## src/rtl/uart_mul_ctrl_if.sv

```systemverilog
// Handshake bundle between the uart_mul sequencer and its RX, multiplier and TX neighbours.
// The master modport is the sequencer side; slave is the datapath side.
interface uart_mul_ctrl_if;
  logic [7:0]  rx_data_i;
  logic        rx_valid_i;
  logic [7:0]  mul_a_o;
  logic [7:0]  mul_b_o;
  logic        mul_start_o;
  logic        mul_done_i;
  logic [15:0] mul_product_i;
  logic [7:0]  tx_data_o;
  logic        tx_valid_o;
  logic        tx_ready_i;

  modport master (
    input  rx_data_i,
    input  rx_valid_i,
    input  mul_done_i,
    input  mul_product_i,
    input  tx_ready_i,
    output mul_a_o,
    output mul_b_o,
    output mul_start_o,
    output tx_data_o,
    output tx_valid_o
  );

  modport slave (
    output rx_data_i,
    output rx_valid_i,
    output mul_done_i,
    output mul_product_i,
    output tx_ready_i,
    input  mul_a_o,
    input  mul_b_o,
    input  mul_start_o,
    input  tx_data_o,
    input  tx_valid_o
  );
endinterface

```

## src/rtl/uart_mul_ctrl.sv

```systemverilog
// Sequencer for the uart_mul datapath: two RX operand bytes, one multiply, two TX product bytes.
// All outputs are registered; a stale first operand is dropped after an inter-byte timeout.
module uart_mul_ctrl #(
  parameter int unsigned ClockFrequency       = 12_000_000,
  parameter int unsigned DesiredBaudRate      = 9_600,
  parameter int unsigned InterByteTimeoutBits = 40,
  parameter bit          ProductMsbFirst      = 1'b1
) (
  input  logic                clk_i,
  input  logic                rst_i,
  uart_mul_ctrl_if.master     bus,
  output logic                busy_o,
  output logic                timeout_o,
  output logic                overrun_o,
  output logic [7:0]          overrun_count_o
);

  localparam int unsigned TimeoutCycles = (ClockFrequency / DesiredBaudRate) * InterByteTimeoutBits;
  localparam int unsigned CntW          = (TimeoutCycles > 2) ? $clog2(TimeoutCycles) : 1;
  localparam logic [CntW-1:0] CntLast   = CntW'(TimeoutCycles - 1);

  typedef enum logic [2:0] {
    IDLE,
    WAIT_B,
    MUL,
    SEND_0,
    SEND_1
  } state_e;

  state_e          state_q, state_d;
  logic [CntW-1:0] cnt_q, cnt_d;
  logic [7:0]      a_q, a_d;
  logic [7:0]      b_q, b_d;
  logic            start_q, start_d;
  logic [15:0]     prod_q, prod_d;
  logic [7:0]      tx_data_q, tx_data_d;
  logic            tx_valid_q, tx_valid_d;
  logic            busy_q, busy_d;
  logic            timeout_q, timeout_d;
  logic            overrun_q, overrun_d;
  logic [7:0]      ovc_q, ovc_d;
  logic            tx_fire;
  logic            rx_dropped;

  assign tx_fire    = tx_valid_q & bus.tx_ready_i;
  assign rx_dropped = bus.rx_valid_i &
                      ((state_q == MUL) || (state_q == SEND_0) || (state_q == SEND_1));

  always_ff @(posedge clk_i) begin
    if (rst_i) begin
      state_q    <= IDLE;
      cnt_q      <= '0;
      a_q        <= '0;
      b_q        <= '0;
      start_q    <= 1'b0;
      prod_q     <= '0;
      tx_data_q  <= '0;
      tx_valid_q <= 1'b0;
      busy_q     <= 1'b0;
      timeout_q  <= 1'b0;
      overrun_q  <= 1'b0;
      ovc_q      <= '0;
    end else begin
      state_q    <= state_d;
      cnt_q      <= cnt_d;
      a_q        <= a_d;
      b_q        <= b_d;
      start_q    <= start_d;
      prod_q     <= prod_d;
      tx_data_q  <= tx_data_d;
      tx_valid_q <= tx_valid_d;
      busy_q     <= busy_d;
      timeout_q  <= timeout_d;
      overrun_q  <= overrun_d;
      ovc_q      <= ovc_d;
    end
  end

  always_comb begin
    state_d    = state_q;
    cnt_d      = cnt_q;
    a_d        = a_q;
    b_d        = b_q;
    start_d    = 1'b0;
    prod_d     = prod_q;
    tx_data_d  = tx_data_q;
    tx_valid_d = tx_valid_q;
    timeout_d  = 1'b0;
    overrun_d  = 1'b0;
    ovc_d      = ovc_q;

    unique case (state_q)
      IDLE: begin
        if (bus.rx_valid_i) begin
          a_d     = bus.rx_data_i;
          cnt_d   = '0;
          state_d = WAIT_B;
        end
      end
      WAIT_B: begin
        // A byte arriving in the expiry cycle is still taken as operand B.
        if (bus.rx_valid_i) begin
          b_d     = bus.rx_data_i;
          start_d = 1'b1;
          state_d = MUL;
        end else if (cnt_q == CntLast) begin
          cnt_d     = '0;
          timeout_d = 1'b1;
          state_d   = IDLE;
        end else begin
          cnt_d = cnt_q + CntW'(1);
        end
      end
      MUL: begin
        if (bus.mul_done_i) begin
          prod_d     = bus.mul_product_i;
          tx_valid_d = 1'b1;
          tx_data_d  = ProductMsbFirst ? bus.mul_product_i[15:8] : bus.mul_product_i[7:0];
          state_d    = SEND_0;
        end
      end
      SEND_0: begin
        if (tx_fire) begin
          tx_data_d = ProductMsbFirst ? prod_q[7:0] : prod_q[15:8];
          state_d   = SEND_1;
        end
      end
      SEND_1: begin
        if (tx_fire) begin
          tx_valid_d = 1'b0;
          state_d    = IDLE;
        end
      end
      default: begin
        state_d = IDLE;
      end
    endcase

    if (rx_dropped) begin
      overrun_d = 1'b1;
      if (ovc_q != '1) begin
        ovc_d = ovc_q + 8'd1;
      end
    end

    busy_d = (state_d != IDLE);
  end

  assign bus.mul_a_o     = a_q;
  assign bus.mul_b_o     = b_q;
  assign bus.mul_start_o = start_q;
  assign bus.tx_data_o   = tx_data_q;
  assign bus.tx_valid_o  = tx_valid_q;
  assign busy_o          = busy_q;
  assign timeout_o       = timeout_q;
  assign overrun_o       = overrun_q;
  assign overrun_count_o = ovc_q;

endmodule

```

## src/flat_wrapper.sv

```systemverilog
// flat-port wrapper written by rule: the top's interface ports become plain ports
module uart_mul_ctrl_flat 
#(
  parameter int unsigned ClockFrequency       = 12_000_000,
  parameter int unsigned DesiredBaudRate      = 9_600,
  parameter int unsigned InterByteTimeoutBits = 40,
  parameter bit          ProductMsbFirst      = 1'b1
)
  (clk_i, rst_i, busy_o, timeout_o, overrun_o, overrun_count_o, bus_rx_data_i, bus_rx_valid_i, bus_mul_done_i, bus_mul_product_i, bus_tx_ready_i, bus_mul_a_o, bus_mul_b_o, bus_mul_start_o, bus_tx_data_o, bus_tx_valid_o);
  uart_mul_ctrl_if bus_i ();
  input  logic clk_i;
  input  logic rst_i;
  output logic busy_o;
  output logic timeout_o;
  output logic overrun_o;
  output logic [7:0] overrun_count_o;
  input wire logic [$bits(bus_i.rx_data_i)-1:0] bus_rx_data_i;
  input wire logic [$bits(bus_i.rx_valid_i)-1:0] bus_rx_valid_i;
  input wire logic [$bits(bus_i.mul_done_i)-1:0] bus_mul_done_i;
  input wire logic [$bits(bus_i.mul_product_i)-1:0] bus_mul_product_i;
  input wire logic [$bits(bus_i.tx_ready_i)-1:0] bus_tx_ready_i;
  output wire logic [$bits(bus_i.mul_a_o)-1:0] bus_mul_a_o;
  output wire logic [$bits(bus_i.mul_b_o)-1:0] bus_mul_b_o;
  output wire logic [$bits(bus_i.mul_start_o)-1:0] bus_mul_start_o;
  output wire logic [$bits(bus_i.tx_data_o)-1:0] bus_tx_data_o;
  output wire logic [$bits(bus_i.tx_valid_o)-1:0] bus_tx_valid_o;
  assign bus_i.rx_data_i = bus_rx_data_i;
  assign bus_i.rx_valid_i = bus_rx_valid_i;
  assign bus_i.mul_done_i = bus_mul_done_i;
  assign bus_i.mul_product_i = bus_mul_product_i;
  assign bus_i.tx_ready_i = bus_tx_ready_i;
  assign bus_mul_a_o = bus_i.mul_a_o;
  assign bus_mul_b_o = bus_i.mul_b_o;
  assign bus_mul_start_o = bus_i.mul_start_o;
  assign bus_tx_data_o = bus_i.tx_data_o;
  assign bus_tx_valid_o = bus_i.tx_valid_o;
  uart_mul_ctrl #(.ClockFrequency(ClockFrequency), .DesiredBaudRate(DesiredBaudRate), .InterByteTimeoutBits(InterByteTimeoutBits), .ProductMsbFirst(ProductMsbFirst)) u_core (.clk_i(clk_i), .rst_i(rst_i), .bus(bus_i), .busy_o(busy_o), .timeout_o(timeout_o), .overrun_o(overrun_o), .overrun_count_o(overrun_count_o));
endmodule
```

## config.mk

```make
export PLATFORM = ihp-sg13g2
export DESIGN_NAME = uart_mul_ctrl_flat
export DESIGN_NICKNAME = d
export VERILOG_FILES = /design/src/rtl/uart_mul_ctrl_if.sv /design/src/rtl/uart_mul_ctrl.sv /design/src/flat_wrapper.sv
export SDC_FILE = /design/constraint.sdc
export NUM_CORES = 1
export LEC_CHECK = 0
export BUFFER_PORTS_ARGS = -buffer_cell sg13g2_buf_2
export CAP_MARGIN = 20
export CORE_ASPECT_RATIO = 1.2
export CORE_MARGIN = 24
export CORE_UTILIZATION = 50
export DETAILED_ROUTE_END_ITERATION = 8
export PLACE_DENSITY = 0.78
export SYNTH_ARGS = -nofsm -noshare
export SYNTH_HDL_FRONTEND = slang
export SYNTH_SLANG_ARGS = --single-unit
```

## constraint.sdc

```tcl
create_clock -name clk_i -period 1.2 [get_ports clk_i]
set_input_delay 0.12 -clock clk_i [delete_from_list [all_inputs] [get_ports clk_i]]
set_output_delay 0.12 -clock clk_i [all_outputs]
set_load 0.01 [all_outputs]
```

==> impl_results.md, run 1 <==
- Pleak: about 250 nW
- N_taps: 0
- Switching part of the total: 0.162
- Setup CP Type: reg2reg
- GP Congestion: approximately 0.54
- Worst Path Buf+Inv: 2
- H-tree Lvls: 4
- Top_reg_cell synth: dfrbpq_1
- Logic pwr share: 0.076
- Worst path slowest cell: nor4_1
- Finish-stage setup viols: 0
- Commonest cells in the netlist: 64 x dfrbpq_1, 61 x nand2_1, 44 x nor2_1, 35 x a21oi_1, 15 x nand3_1
- Worst Skew: 0.00432 ns
- Num rows: 30
- Worst-path clk slew: about 0.030 ns
- Global-route wire length before repair: roughly 18000 µm
- DR iter-0 viols: between 150 and 200
- Seq/Total Area, Yosys: 0.553
- Count leader, synth: dfrbpq_1
- Crit path time final: between 1 and 1.5 ns
- DR DRC count: 0
- Worst R2R Path Depth: 7
- Hold wc startpoint: bus_tx_ready_i
- Worst path required time: around 1.4 ns
- Non-Filler Instances: ~530
- Top Layer Used: Metal5
- GRT Total Usage: 0.0689
- Hold slack: 0.0535 ns
- DR vias: between 2000 and 3000
- Metal4 routed WL: 203 µm
- Core area: around 11000 µm²
- Outcome: finished, violations left
- R2R Path Start: u_core.cnt_q[3]
- Crit Path Max Fanout: 4
- Yosys reg bits: 64
- Pins over their fanout limit: 1
- Largest net degree at the start of global routing: 17
- Die X-Extent: 145 µm
- R2R setup slack: 0.04 ns
- Internal Power: between 4 and 5 mW
- Critical Path Source Type: register
- Psw: between 0.8 and 0.9 mW
- DIE AREA: about 24000 µm²
- Syn Area/Cell: about 17 µm²
- Initial antenna violation count: 0
- Synth area leader: dfrbpq_1
- Area Growth Syn to Fin: 34.5%
- Post-DP HPWL: approximately 8800 µm
- Critical path's top delay family: simple AND/OR/NAND/NOR gates
- Data arrival, critical path: 1.37 ns
- Dpl ws: -0.0375 ns
- Worst Max-Slew Pin Slew: 0.234 ns
- Max-cap viol count: 0
- Post-route ant nets: 0
- IO Count: 66
- Hold Crit Depth: 4
- Initial Utilization: 0.516
- Post-Synthesis Cells: 340
- Pwr Total: between 4 and 5 mW
- Clk pwr share: 0.318
- Hold path endpoint: u_core.bus.tx_valid_o
- Via-to-Cell Ratio: about 5.2
- Slew HR: 0.907
- Cells after DPL: 489
- Port Buf Inserts: 65
- Hold Path Class: in2reg
- Mean routed wirelength per cell: 21.8 µm
- CTS Root Cell: buf_4
- Critical-path cell list: nand4_1, buf_2, buf_1, nor4_1, nand2_1, or3_1, nand3_1
- Post-Route WL: around 12000 µm
- Failing checks: fanout limit
- Worst R2R End: u_core.cnt_q[15]
- Sequential share of power: 0.606
- Fin crit share: 0.971
- Overflow after GRT: 0
- Drt pass-1 iters: 4
- CP endpoint kind: register
- CP peak stage delay: roughly 0.22 ns
- Chip Height: roughly 160 µm
- Metal2 wire length: 6880 µm
- Sink Count: 64
- Mapped cell area: ~5700 µm²
- RSZ-0062 raised after global routing: yes
- FMAX: roughly 0.86 GHz
- Share of layout cells above drive strength 1: 0.195
- Share of the synthesized area in the top cell type: 0.553
- Pwr dens: 648 nW/µm²
- Max Slew Vio Count: 0
- CTS Buffer Depth: 2
- DR WL Metal3: about 4400 µm
- CTS tree: built
- Vias in the first global route: between 2000 and 3000
- Num CTS Buffers: 17
- Max VDD drop: around 5800 µV
- Post-synthesis cell type count: 30
- Post-Route Utilization: 0.694
- Clock Latency Late Sink: roughly 0.33 ns
- Antenna Cells: 0
- Nets: 560
- Yosys warns: 1
- Largest cells by area after synthesis: dfrbpq_1 55%, nand2_1 7.8%, nor2_1 5.6%, a21oi_1 5.6%, xor2_1 3.3%
- Final Hold Viols: 0
- Final WS setup: approximately 0.035 ns
metal layers:
layer / vias to the layer above / track usage
Metal1: 1513 / -
Metal2: 1181 / 0.196
Metal3: 50 / 0.0937
Metal4: 2 / 0
Metal5: - / 0
power by group through the flow:
stage                     Combinational (mW)  Clock [mW]  Sequential [mW]
after detailed placement               0.318           0             3.02
after CTS                              0.352        1.61             2.99
after global routing                   0.418        1.71             3.00
final                                  0.376        1.57             3.00
after global placement                 0.310           0             3.02
after floorplan                        0.179           0             3.03
flip-flops by register name (all words and copies together), names as in the netlist:
name                    count
u_core.bus.tx_valid_o       1
u_core.overrun_count_o      8
u_core.bus.mul_a_o          8
u_core.bus.mul_b_o          8
u_core.overrun_o            1
u_core.bus.mul_start_o      1
u_core.timeout_o            1
u_core.cnt_q               16
u_core.bus.tx_data_o        8
u_core.busy_o               1
u_core.prod_q               8
u_core.state_q              3
cell type report:
class	count	area, µm²
clock buffers	17	392
fillers	545	3370
inverters	10	54.4
multi-input cells	250	2400
flip-flops and latches	64	3140
tie cells	64	464
repair buffers	124	1190
logic make-up (layout without fill, tap and decap cells):
family	Yosys count	after routing	share of synthesized area
simple gates	180	180	0.271
compound gates	45	45	0.0729
other cells	1	64	0.00128
xor+xnor	16	16	0.0409
mux	9	9	0.0288
flops	64	64	0.553
buf+inv	25	151	0.0323
through the flow:
stage	area, µm²	setup TNS, ns
2_1_floorplan	6130	0
3_3_place_gp	6850	0
3_5_place_dp	6850	-0.0779
4_1_cts	7520	0
5_1_grt	7630	-0.0761
6_report	7630	0
placed cells by master, fill, tap and decap left out, types with 10 or more instances in the layout:
cell / netlist / routed
a21oi_1: 35 / 34
buf_1: 10 / 38
buf_2: 3 / 69
buf_8: 0 / 17
dfrbpq_1: 64 / 63
dlygate4sd3_1: 0 / 16
inv_1: 10 / 10
nand2_1: 61 / 60
nand3_1: 15 / 15
nand4_1: 13 / 13
nor2_1: 44 / 43
nor3_1: 14 / 11
tiehi: 1 / 64
xor2_1: 13 / 13
worst min-delay path: cells and delay by family:
| kind | cells | cell delay (ns) |
|---|---|---|
| AO/OA/AOI/OAI | 1 | 0.08 |
| buffers and inverters | 1 | 0.07 |
| AND/OR/NAND/NOR | 2 | 0.09 |
worst max-delay path by stage:
stage / startpoint / end / slack (ns) / depth (start not counted)
6_report: u_core.cnt_q[3] / u_core.cnt_q[15] / 0.04 / 7
4_1_cts: u_core.state_q[0] / u_core.cnt_q[12] / 0.02 / 5
3_3_place_gp: u_core.cnt_q[3] / u_core.cnt_q[7] / 0.008 / 6
5_1_grt: u_core.cnt_q[5] / u_core.cnt_q[15] / -0.05 / 5
3_5_place_dp: u_core.cnt_q[3] / u_core.cnt_q[7] / -0.04 / 6
2_1_floorplan: u_core.cnt_q[1] / u_core.cnt_q[7] / 0.04 / 5
repair_timing:
item	in CTS	in global routing
setup buffers	1	6
pin swaps	1	5
setup endpoints to repair	3	39
hold buffers	16	0
endpoints found under the hold margin	24	0
gates resized for setup	0	14
(Power assumes the default switching activity.)
==> run 2: changes to the inputs <==
--- a/config.mk
+++ b/config.mk
@@ -12,6 +12,7 @@
 export CORE_UTILIZATION = 50
 export DETAILED_ROUTE_END_ITERATION = 8
 export PLACE_DENSITY = 0.78
+export RECOVER_POWER = 100
 export SYNTH_ARGS = -nofsm -noshare
 export SYNTH_HDL_FRONTEND = slang
 export SYNTH_SLANG_ARGS = --single-unit
==> run 2 against run 1 <==
Final cell count did not move. Critical endpoint unchanged. The run still ends with fanout limit unresolved. Clock skew fell by 0.00057 ns. Final area fell by 0.90%. Flip-flop and latch count did not move. Utilization fell by 0.63 points. Largest power group unchanged. Global-route usage did not move. Count of clock-buffer cells in the layout did not move. Maximum frequency barely moved. First-iteration DRC count fell by 12%.
==> impl_results.md, run 2 (synthesis results as in run 1) <==
- DR vias: 2773 (was 2746)
- H-tree Lvls: 4 (unchanged)
- DR DRC count: 0 (unchanged)
- Worst-path clk slew: 0.03 ns (about the same)
- Fin area: 7560 µm² (was 7630 µm²)
- Post-DP Area: 6850 µm² (unchanged)
- Commonest non-fill, non-tap cell in the layout: buf_1 (was buf_2)
- Max-cap viol count: 0 (unchanged)
- Sink Count: 64 (unchanged)
- Post-Route WL: 11500 µm (unchanged)
- Drt pass-1 iters: 4 (unchanged)
- IO Count: 66 (unchanged)
- Most frequent cells in the layout: 76 x buf_1, 64 x tiehi, 63 x dfrbpq_1 (was 69 x buf_2, 64 x tiehi, 63 x dfrbpq_1)
- Worst path slowest cell: nor4_1 (unchanged)
- Chip Height: 165 µm (unchanged)
- Post-DP HPWL: 8790 µm (unchanged)
- Num rows: 30 (unchanged)
- Via-to-Cell Ratio: 5.24 (was 5.19)
- Largest net degree at the start of global routing: 17 (unchanged)
- Finish-stage setup viols: 0 (unchanged)
- Failing checks: fanout limit (unchanged)
- Worst R2R Path Depth: 7 (unchanged)
- CP endpoint kind: register (unchanged)
- DR iter-0 viols: 156 (was 177)
- Pins over their fanout limit: 1 (unchanged)
- Vias in the first global route: 2831 (unchanged)
- Mean routed wirelength per cell: 21.8 µm (unchanged)
- Biggest register: u_core.cnt_q (unchanged)
- RSZ-0062 raised after global routing: yes (unchanged)
- Max Slew Vio Count: 0 (unchanged)
- Die X-Extent: 145 µm (unchanged)
- Hold Path Class: in2reg (unchanged)
- R2R setup slack: 0.03 ns (was 0.04 ns)
- Setup CP Type: reg2reg (unchanged)
- CTS Buffer Depth: 2 (unchanged)
- Crit Path Max Fanout: 4 (unchanged)
- Hold Crit Depth: 4 (unchanged)
- Crit path time final: 1.17 ns (was 1.16 ns)
- GP Congestion: 0.542 (unchanged)
- R2R Path Start: u_core.cnt_q[3] (unchanged)
- Worst R2R End: u_core.cnt_q[15] (unchanged)
- Pwr dens: 652 nW/µm² (was 648 nW/µm²)
- Critical Path Source Type: register (unchanged)
- Register area: 3140 µm² (unchanged)
- Max VDD drop: 5790 µV (was 5800 µV)
- Port Buf Inserts: 65 (unchanged)
- Post-route ant nets: 0 (unchanged)
- Dpl ws: -0.0375 ns (unchanged)
- GRT Total Usage: 0.0689 (unchanged)
- Worst path required time: 1.41 ns (about the same)
- Initial Utilization: 0.516 (unchanged)
- Global-route wire length before repair: 18400 µm (unchanged)
- Initial antenna violation count: 0 (unchanged)
- Clock Latency Late Sink: 0.33 ns (about the same)
- Worst Skew: 0.00375 ns (was 0.00432 ns)
- Final Hold Viols: 0 (unchanged)
- Critical-path cell list: nand4_1, buf_2, buf_1, nor4_1, nand2_1, or3_1, nand3_1 (unchanged)
- Area Growth Syn to Fin: 33.3% (was 34.5%)
- Share of layout cells above drive strength 1: 0.123 (was 0.195)
- Cells after DPL: 489 (unchanged)
- Pleak: 252 nW (was 253 nW)
- Fin crit share: 0.971 (about the same)
- Outcome: finished, violations left (unchanged)
- Final WS setup: 0.0348 ns (was 0.0353 ns)
- CTS tree: built (unchanged)
- FMAX: 0.858 GHz (was 0.859 GHz)
- # fillers: 561 (was 545)
- Nets: 560 (unchanged)
- Max reg flops: 16 (unchanged)
- N_taps: 0 (unchanged)
- CP peak stage delay: 0.22 ns (about the same)
- Antenna Cells: 0 (unchanged)
- Overflow after GRT: 0 (unchanged)
- Non-Filler Instances: 529 (unchanged)
- Worst Max-Slew Pin Slew: 0.231 ns (was 0.234 ns)
- CTS Root Cell: buf_4 (unchanged)
- Hold wc startpoint: bus_tx_ready_i (unchanged)
- Post-route setup TNS: 0 ns (unchanged)
- Core area: 11000 µm² (unchanged)
- Num CTS Buffers: 17 (unchanged)
- Data arrival, critical path: 1.38 ns (was 1.37 ns)
- Area taken by multi-input logic gates: 2400 µm² (unchanged)
- DIE AREA: 23900 µm² (unchanged)
- Slew HR: 0.908 (was 0.907)
- Hold path endpoint: u_core.bus.tx_valid_o (unchanged)
- Hold slack: 0.0521 ns (was 0.0535 ns)
- Setup crit start: u_core.cnt_q[3] (unchanged)
[run 2: changes by cell type in the layout (fill, tap and decap cells not counted)]
| cell | previous run | this run |
|---|---|---|
| buf_1 | 38 | 76 |
| buf_2 | 69 | 31 |
[run 2: critical path: cells and delay by family, from the launching register on]
family / cells / cell delay, ns
simple gates: 5 / 0.66
buf+inv: 2 / 0.20
flops: 1 / 0.19
[run 2: worst max-delay path by stage]
stage / endpoint / depth (start not counted) / slack, ns
2_1_floorplan: u_core.cnt_q[7] / 5 / 0.04
3_3_place_gp: u_core.cnt_q[7] / 6 / 0.008
3_5_place_dp: u_core.cnt_q[7] / 6 / -0.04
4_1_cts: u_core.cnt_q[12] / 5 / 0.02
5_1_grt: u_core.cnt_q[15] / 5 / -0.05
6_report: u_core.cnt_q[15] / 7 / 0.03
[run 2: what timing repair did]
item,CTS,global route
hold buffers,16,0
gates resized for setup,0,14
setup endpoints to repair,3,39
pin swaps,1,5
hold endpoints to repair,24,0
setup buffers,1,6
[run 2: through the flow]
step	util	power, mW
floorplan	-	3.21
global placement	0.623	3.33
detailed placement	0.623	3.34
CTS	0.683	4.96
global route	0.688	5.11
finish	0.688	4.93
[run 2: area by class of cell]
cell class	count	share of cell area
tie	64	0.0614
timing repair buffer	124	0.148
sequential	64	0.415
clock buffer	17	0.0518
inverter	10	0.00720
multi-input combinational	250	0.317
[run 2: metal layers]
metal | share of wire | global-route usage | vias up | routed length, µm
Metal4 | 0.021 | 0 | 0 | 239
Metal3 | 0.39 | 0.0937 | 59 | 4480
Metal2 | 0.59 | 0.196 | 1201 | 6800
Metal5 | 0 | 0 | - | 0
Metal1 | - | - | 1513 | -
[run 2: power by group]
part           switching [mW]  internal [mW]  total (mW)
logic                   0.209          0.157       0.366
clock network           0.569           1.00        1.57
registers              0.0242           2.97        3.00
total                   0.802           4.13        4.93
==> run 3: changes to the inputs <==
--- a/config.mk
+++ b/config.mk
@@ -5,7 +5,7 @@
 export SDC_FILE = /design/constraint.sdc
 export NUM_CORES = 1
 export LEC_CHECK = 0
-export BUFFER_PORTS_ARGS = -buffer_cell sg13g2_buf_2
+export BUFFER_PORTS_ARGS = -buffer_cell sg13g2_buf_4
 export CAP_MARGIN = 20
 export CORE_ASPECT_RATIO = 1.2
 export CORE_MARGIN = 24
==> run 3 against run 2 <==
The run still ends with fanout limit unresolved. Register-to-register slack worse by 0.02 ns. Worst hold slack better by 0.0059 ns. Critical path depth is 1 higher. Total power is 0.22% lower. First-iteration DRC count is 0.64% lower. Largest power group unchanged. Highest routed layer unchanged.
==> impl_results.md, run 3 (synthesis results as in run 1) <==
- Dpl ws: -0.00465 ns (was -0.0375 ns)
- Cells after DPL: 493 (was 489)
- Die X-Extent: 145 µm (unchanged)
- Area Growth Syn to Fin: 37.5% (was 33.3%)
- Worst R2R Path Depth: 8 (was 7)
- Vias in the first global route: 2841 (was 2831)
- CTS tree: built (unchanged)
- Max Slew Vio Count: 0 (unchanged)
- DR WL Metal3: 4550 µm (was 4480 µm)
- Worst path required time: 1.41 ns (about the same)
- Switching part of the total: 0.158 (was 0.163)
- Largest net degree at the start of global routing: 17 (unchanged)
- Chip Height: 165 µm (unchanged)
- Biggest register: u_core.cnt_q (unchanged)
- Setup CP Type: reg2reg (unchanged)
- Psw: 0.777 mW (was 0.802 mW)
- Metal2 wire length: 6600 µm (was 6800 µm)
- Via-to-Cell Ratio: 5.33 (was 5.24)
- Worst Skew: 0.00304 ns (was 0.00375 ns)
- Outcome: finished, violations left (unchanged)
- Crit Path Max Fanout: 4 (unchanged)
- Post-route ant nets: 0 (unchanged)
- Max-cap viol count: 0 (unchanged)
- Final WS setup: 0.0134 ns (was 0.0348 ns)
- Pleak: 247 nW (was 252 nW)
- CP endpoint kind: register (unchanged)
- Non-Filler Instances: 530 (was 529)
- Num CTS Buffers: 17 (unchanged)
- Mean routed wirelength per cell: 21.8 µm (about the same)
- H-tree Lvls: 4 (unchanged)
- Sink Count: 64 (unchanged)
- Drt pass-1 iters: 4 (unchanged)
- Finish-stage setup viols: 0 (unchanged)
- # fillers: 515 (was 561)
- N_taps: 0 (unchanged)
- DR vias: 2827 (was 2773)
- Logic pwr share: 0.075 (was 0.074)
- Pins over their fanout limit: 1 (unchanged)
- Fin area: 7800 µm² (was 7560 µm²)
- Max VDD drop: 16900 µV (was 5790 µV)
- Worst Max-Slew Pin Slew: 0.212 ns (was 0.231 ns)
- CTS Buffer Depth: 2 (unchanged)
- IO Count: 66 (unchanged)
- DR DRC count: 0 (unchanged)
- Sequential share of power: 0.609 (was 0.607)
- Clock Latency Late Sink: 0.33 ns (about the same)
- Global-route wire length before repair: 18000 µm (was 18400 µm)
- Core area: 11000 µm² (unchanged)
- Pwr dens: 631 nW/µm² (was 652 nW/µm²)
- Pwr Total: 4.92 mW (was 4.93 mW)
- Critical Path Source Type: register (unchanged)
- Worst-path clk slew: 0.03 ns (about the same)
- Post-DP Area: 7240 µm² (was 6850 µm²)
- Internal Power: 4.14 mW (was 4.13 mW)
- CTS Root Cell: buf_4 (unchanged)
- Hold Path Class: in2reg (unchanged)
- Max reg flops: 16 (unchanged)
- FMAX: 0.843 GHz (was 0.858 GHz)
- Initial antenna violation count: 0 (unchanged)
- Failing checks: fanout limit (unchanged)
- Num rows: 30 (unchanged)
- Hold slack: 0.0580 ns (was 0.0521 ns)
- Slew HR: 0.915 (was 0.908)
- DR iter-0 viols: 155 (was 156)
- Most frequent cells in the layout: 64 x dfrbpq_1, 64 x tiehi, 61 x nand2_1 (was 76 x buf_1, 64 x tiehi, 63 x dfrbpq_1)
- Post-Route WL: 11500 µm (about the same)
- Port Buf Inserts: 65 (unchanged)
- Metal4 routed WL: 382 µm (was 239 µm)
- Antenna Cells: 0 (unchanged)
- Post-DP HPWL: 8950 µm (was 8790 µm)
- Clk pwr share: 0.316 (was 0.319)
- Data arrival, critical path: 1.39 ns (was 1.38 ns)
- Hold Crit Depth: 4 (unchanged)
- Overflow after GRT: 0 (unchanged)
- Nets: 561 (was 560)
- Share of layout cells above drive strength 1: 0.115 (was 0.123)
- DIE AREA: 23900 µm² (unchanged)
- Crit path time final: 1.19 ns (was 1.17 ns)
- Initial Utilization: 0.516 (unchanged)
- Final Hold Viols: 0 (unchanged)
- GRT Total Usage: 0.0689 (about the same)
- Fin crit share: 0.989 (was 0.971)
- GP Congestion: 0.540 (was 0.542)
[run 3: changes by cell type in the layout (fill, tap and decap cells not counted), sizes merged]
cell,delta
buf,-14
dlygate4sd3,+1
dlygate4sd2,+14
[run 3: layout make-up]
| cell class | instances | area (µm²) | area share |
|---|---|---|---|
| timing repair buffer | 125 | 1380 | 0.177 |
| clock buffer | 17 | 392 | 0.0502 |
| sequential | 64 | 3140 | 0.402 |
| multi-input combinational | 250 | 2380 | 0.305 |
| tie | 64 | 464 | 0.0595 |
| inverter | 10 | 54.4 | 0.00698 |
[run 3: critical path, cell delays in order, from the launching register on]
cell	delay, ns
dfrbpq_1	0.18
nand4_1	0.12
buf_2	0.13
buf_1	0.08
nor2_1	0.08
nand4_1	0.19
buf_1	0.12
a21oi_1	0.10
a21oi_1	0.08
[run 3: layer usage]
layer,part of all wire,vias up,track usage
Metal5,0,-,0
Metal4,0.033,0,0.000787
Metal3,0.39,57,0.0984
Metal2,0.57,1252,0.189
Metal1,-,1518,-
[run 3: timing repair]
action / CTS / global route
setup buffers: 0 / 3
endpoints found under the hold margin: 25 / 0
pin swaps: 0 / 3
hold buffers: 17 / 0
resized for setup: 0 / 9
endpoints found under the setup margin: 4 / 25
[run 3: per-stage QoR]
stage | setup TNS, ns | util
finish | 0 | 0.709
global route | -0.502 | 0.709
CTS | -0.0313 | 0.719
detailed placement | -0.00734 | 0.658
global placement | 0 | 0.658
floorplan | 0 | -
[run 3: power groups by stage]
stage	Sequential (mW)	Combinational, mW	Clock (mW)
floorplan	3.03	0.179	0
global placement	3.02	0.348	0
detailed placement	3.03	0.351	0
CTS	3.00	0.388	1.60
global route	3.00	0.413	1.69
finish	3.00	0.370	1.55
[run 3: final timing paths]
check,start,endpoint,slack [ns]
max,u_core.cnt_q[3],u_core.busy_o,0.01
min,bus_tx_ready_i,u_core.bus.tx_valid_o,0.06
max reg2reg,u_core.cnt_q[3],u_core.busy_o,0.01
min reg2reg,u_core.bus.mul_a_o[2],u_core.bus.mul_a_o[2],0.29
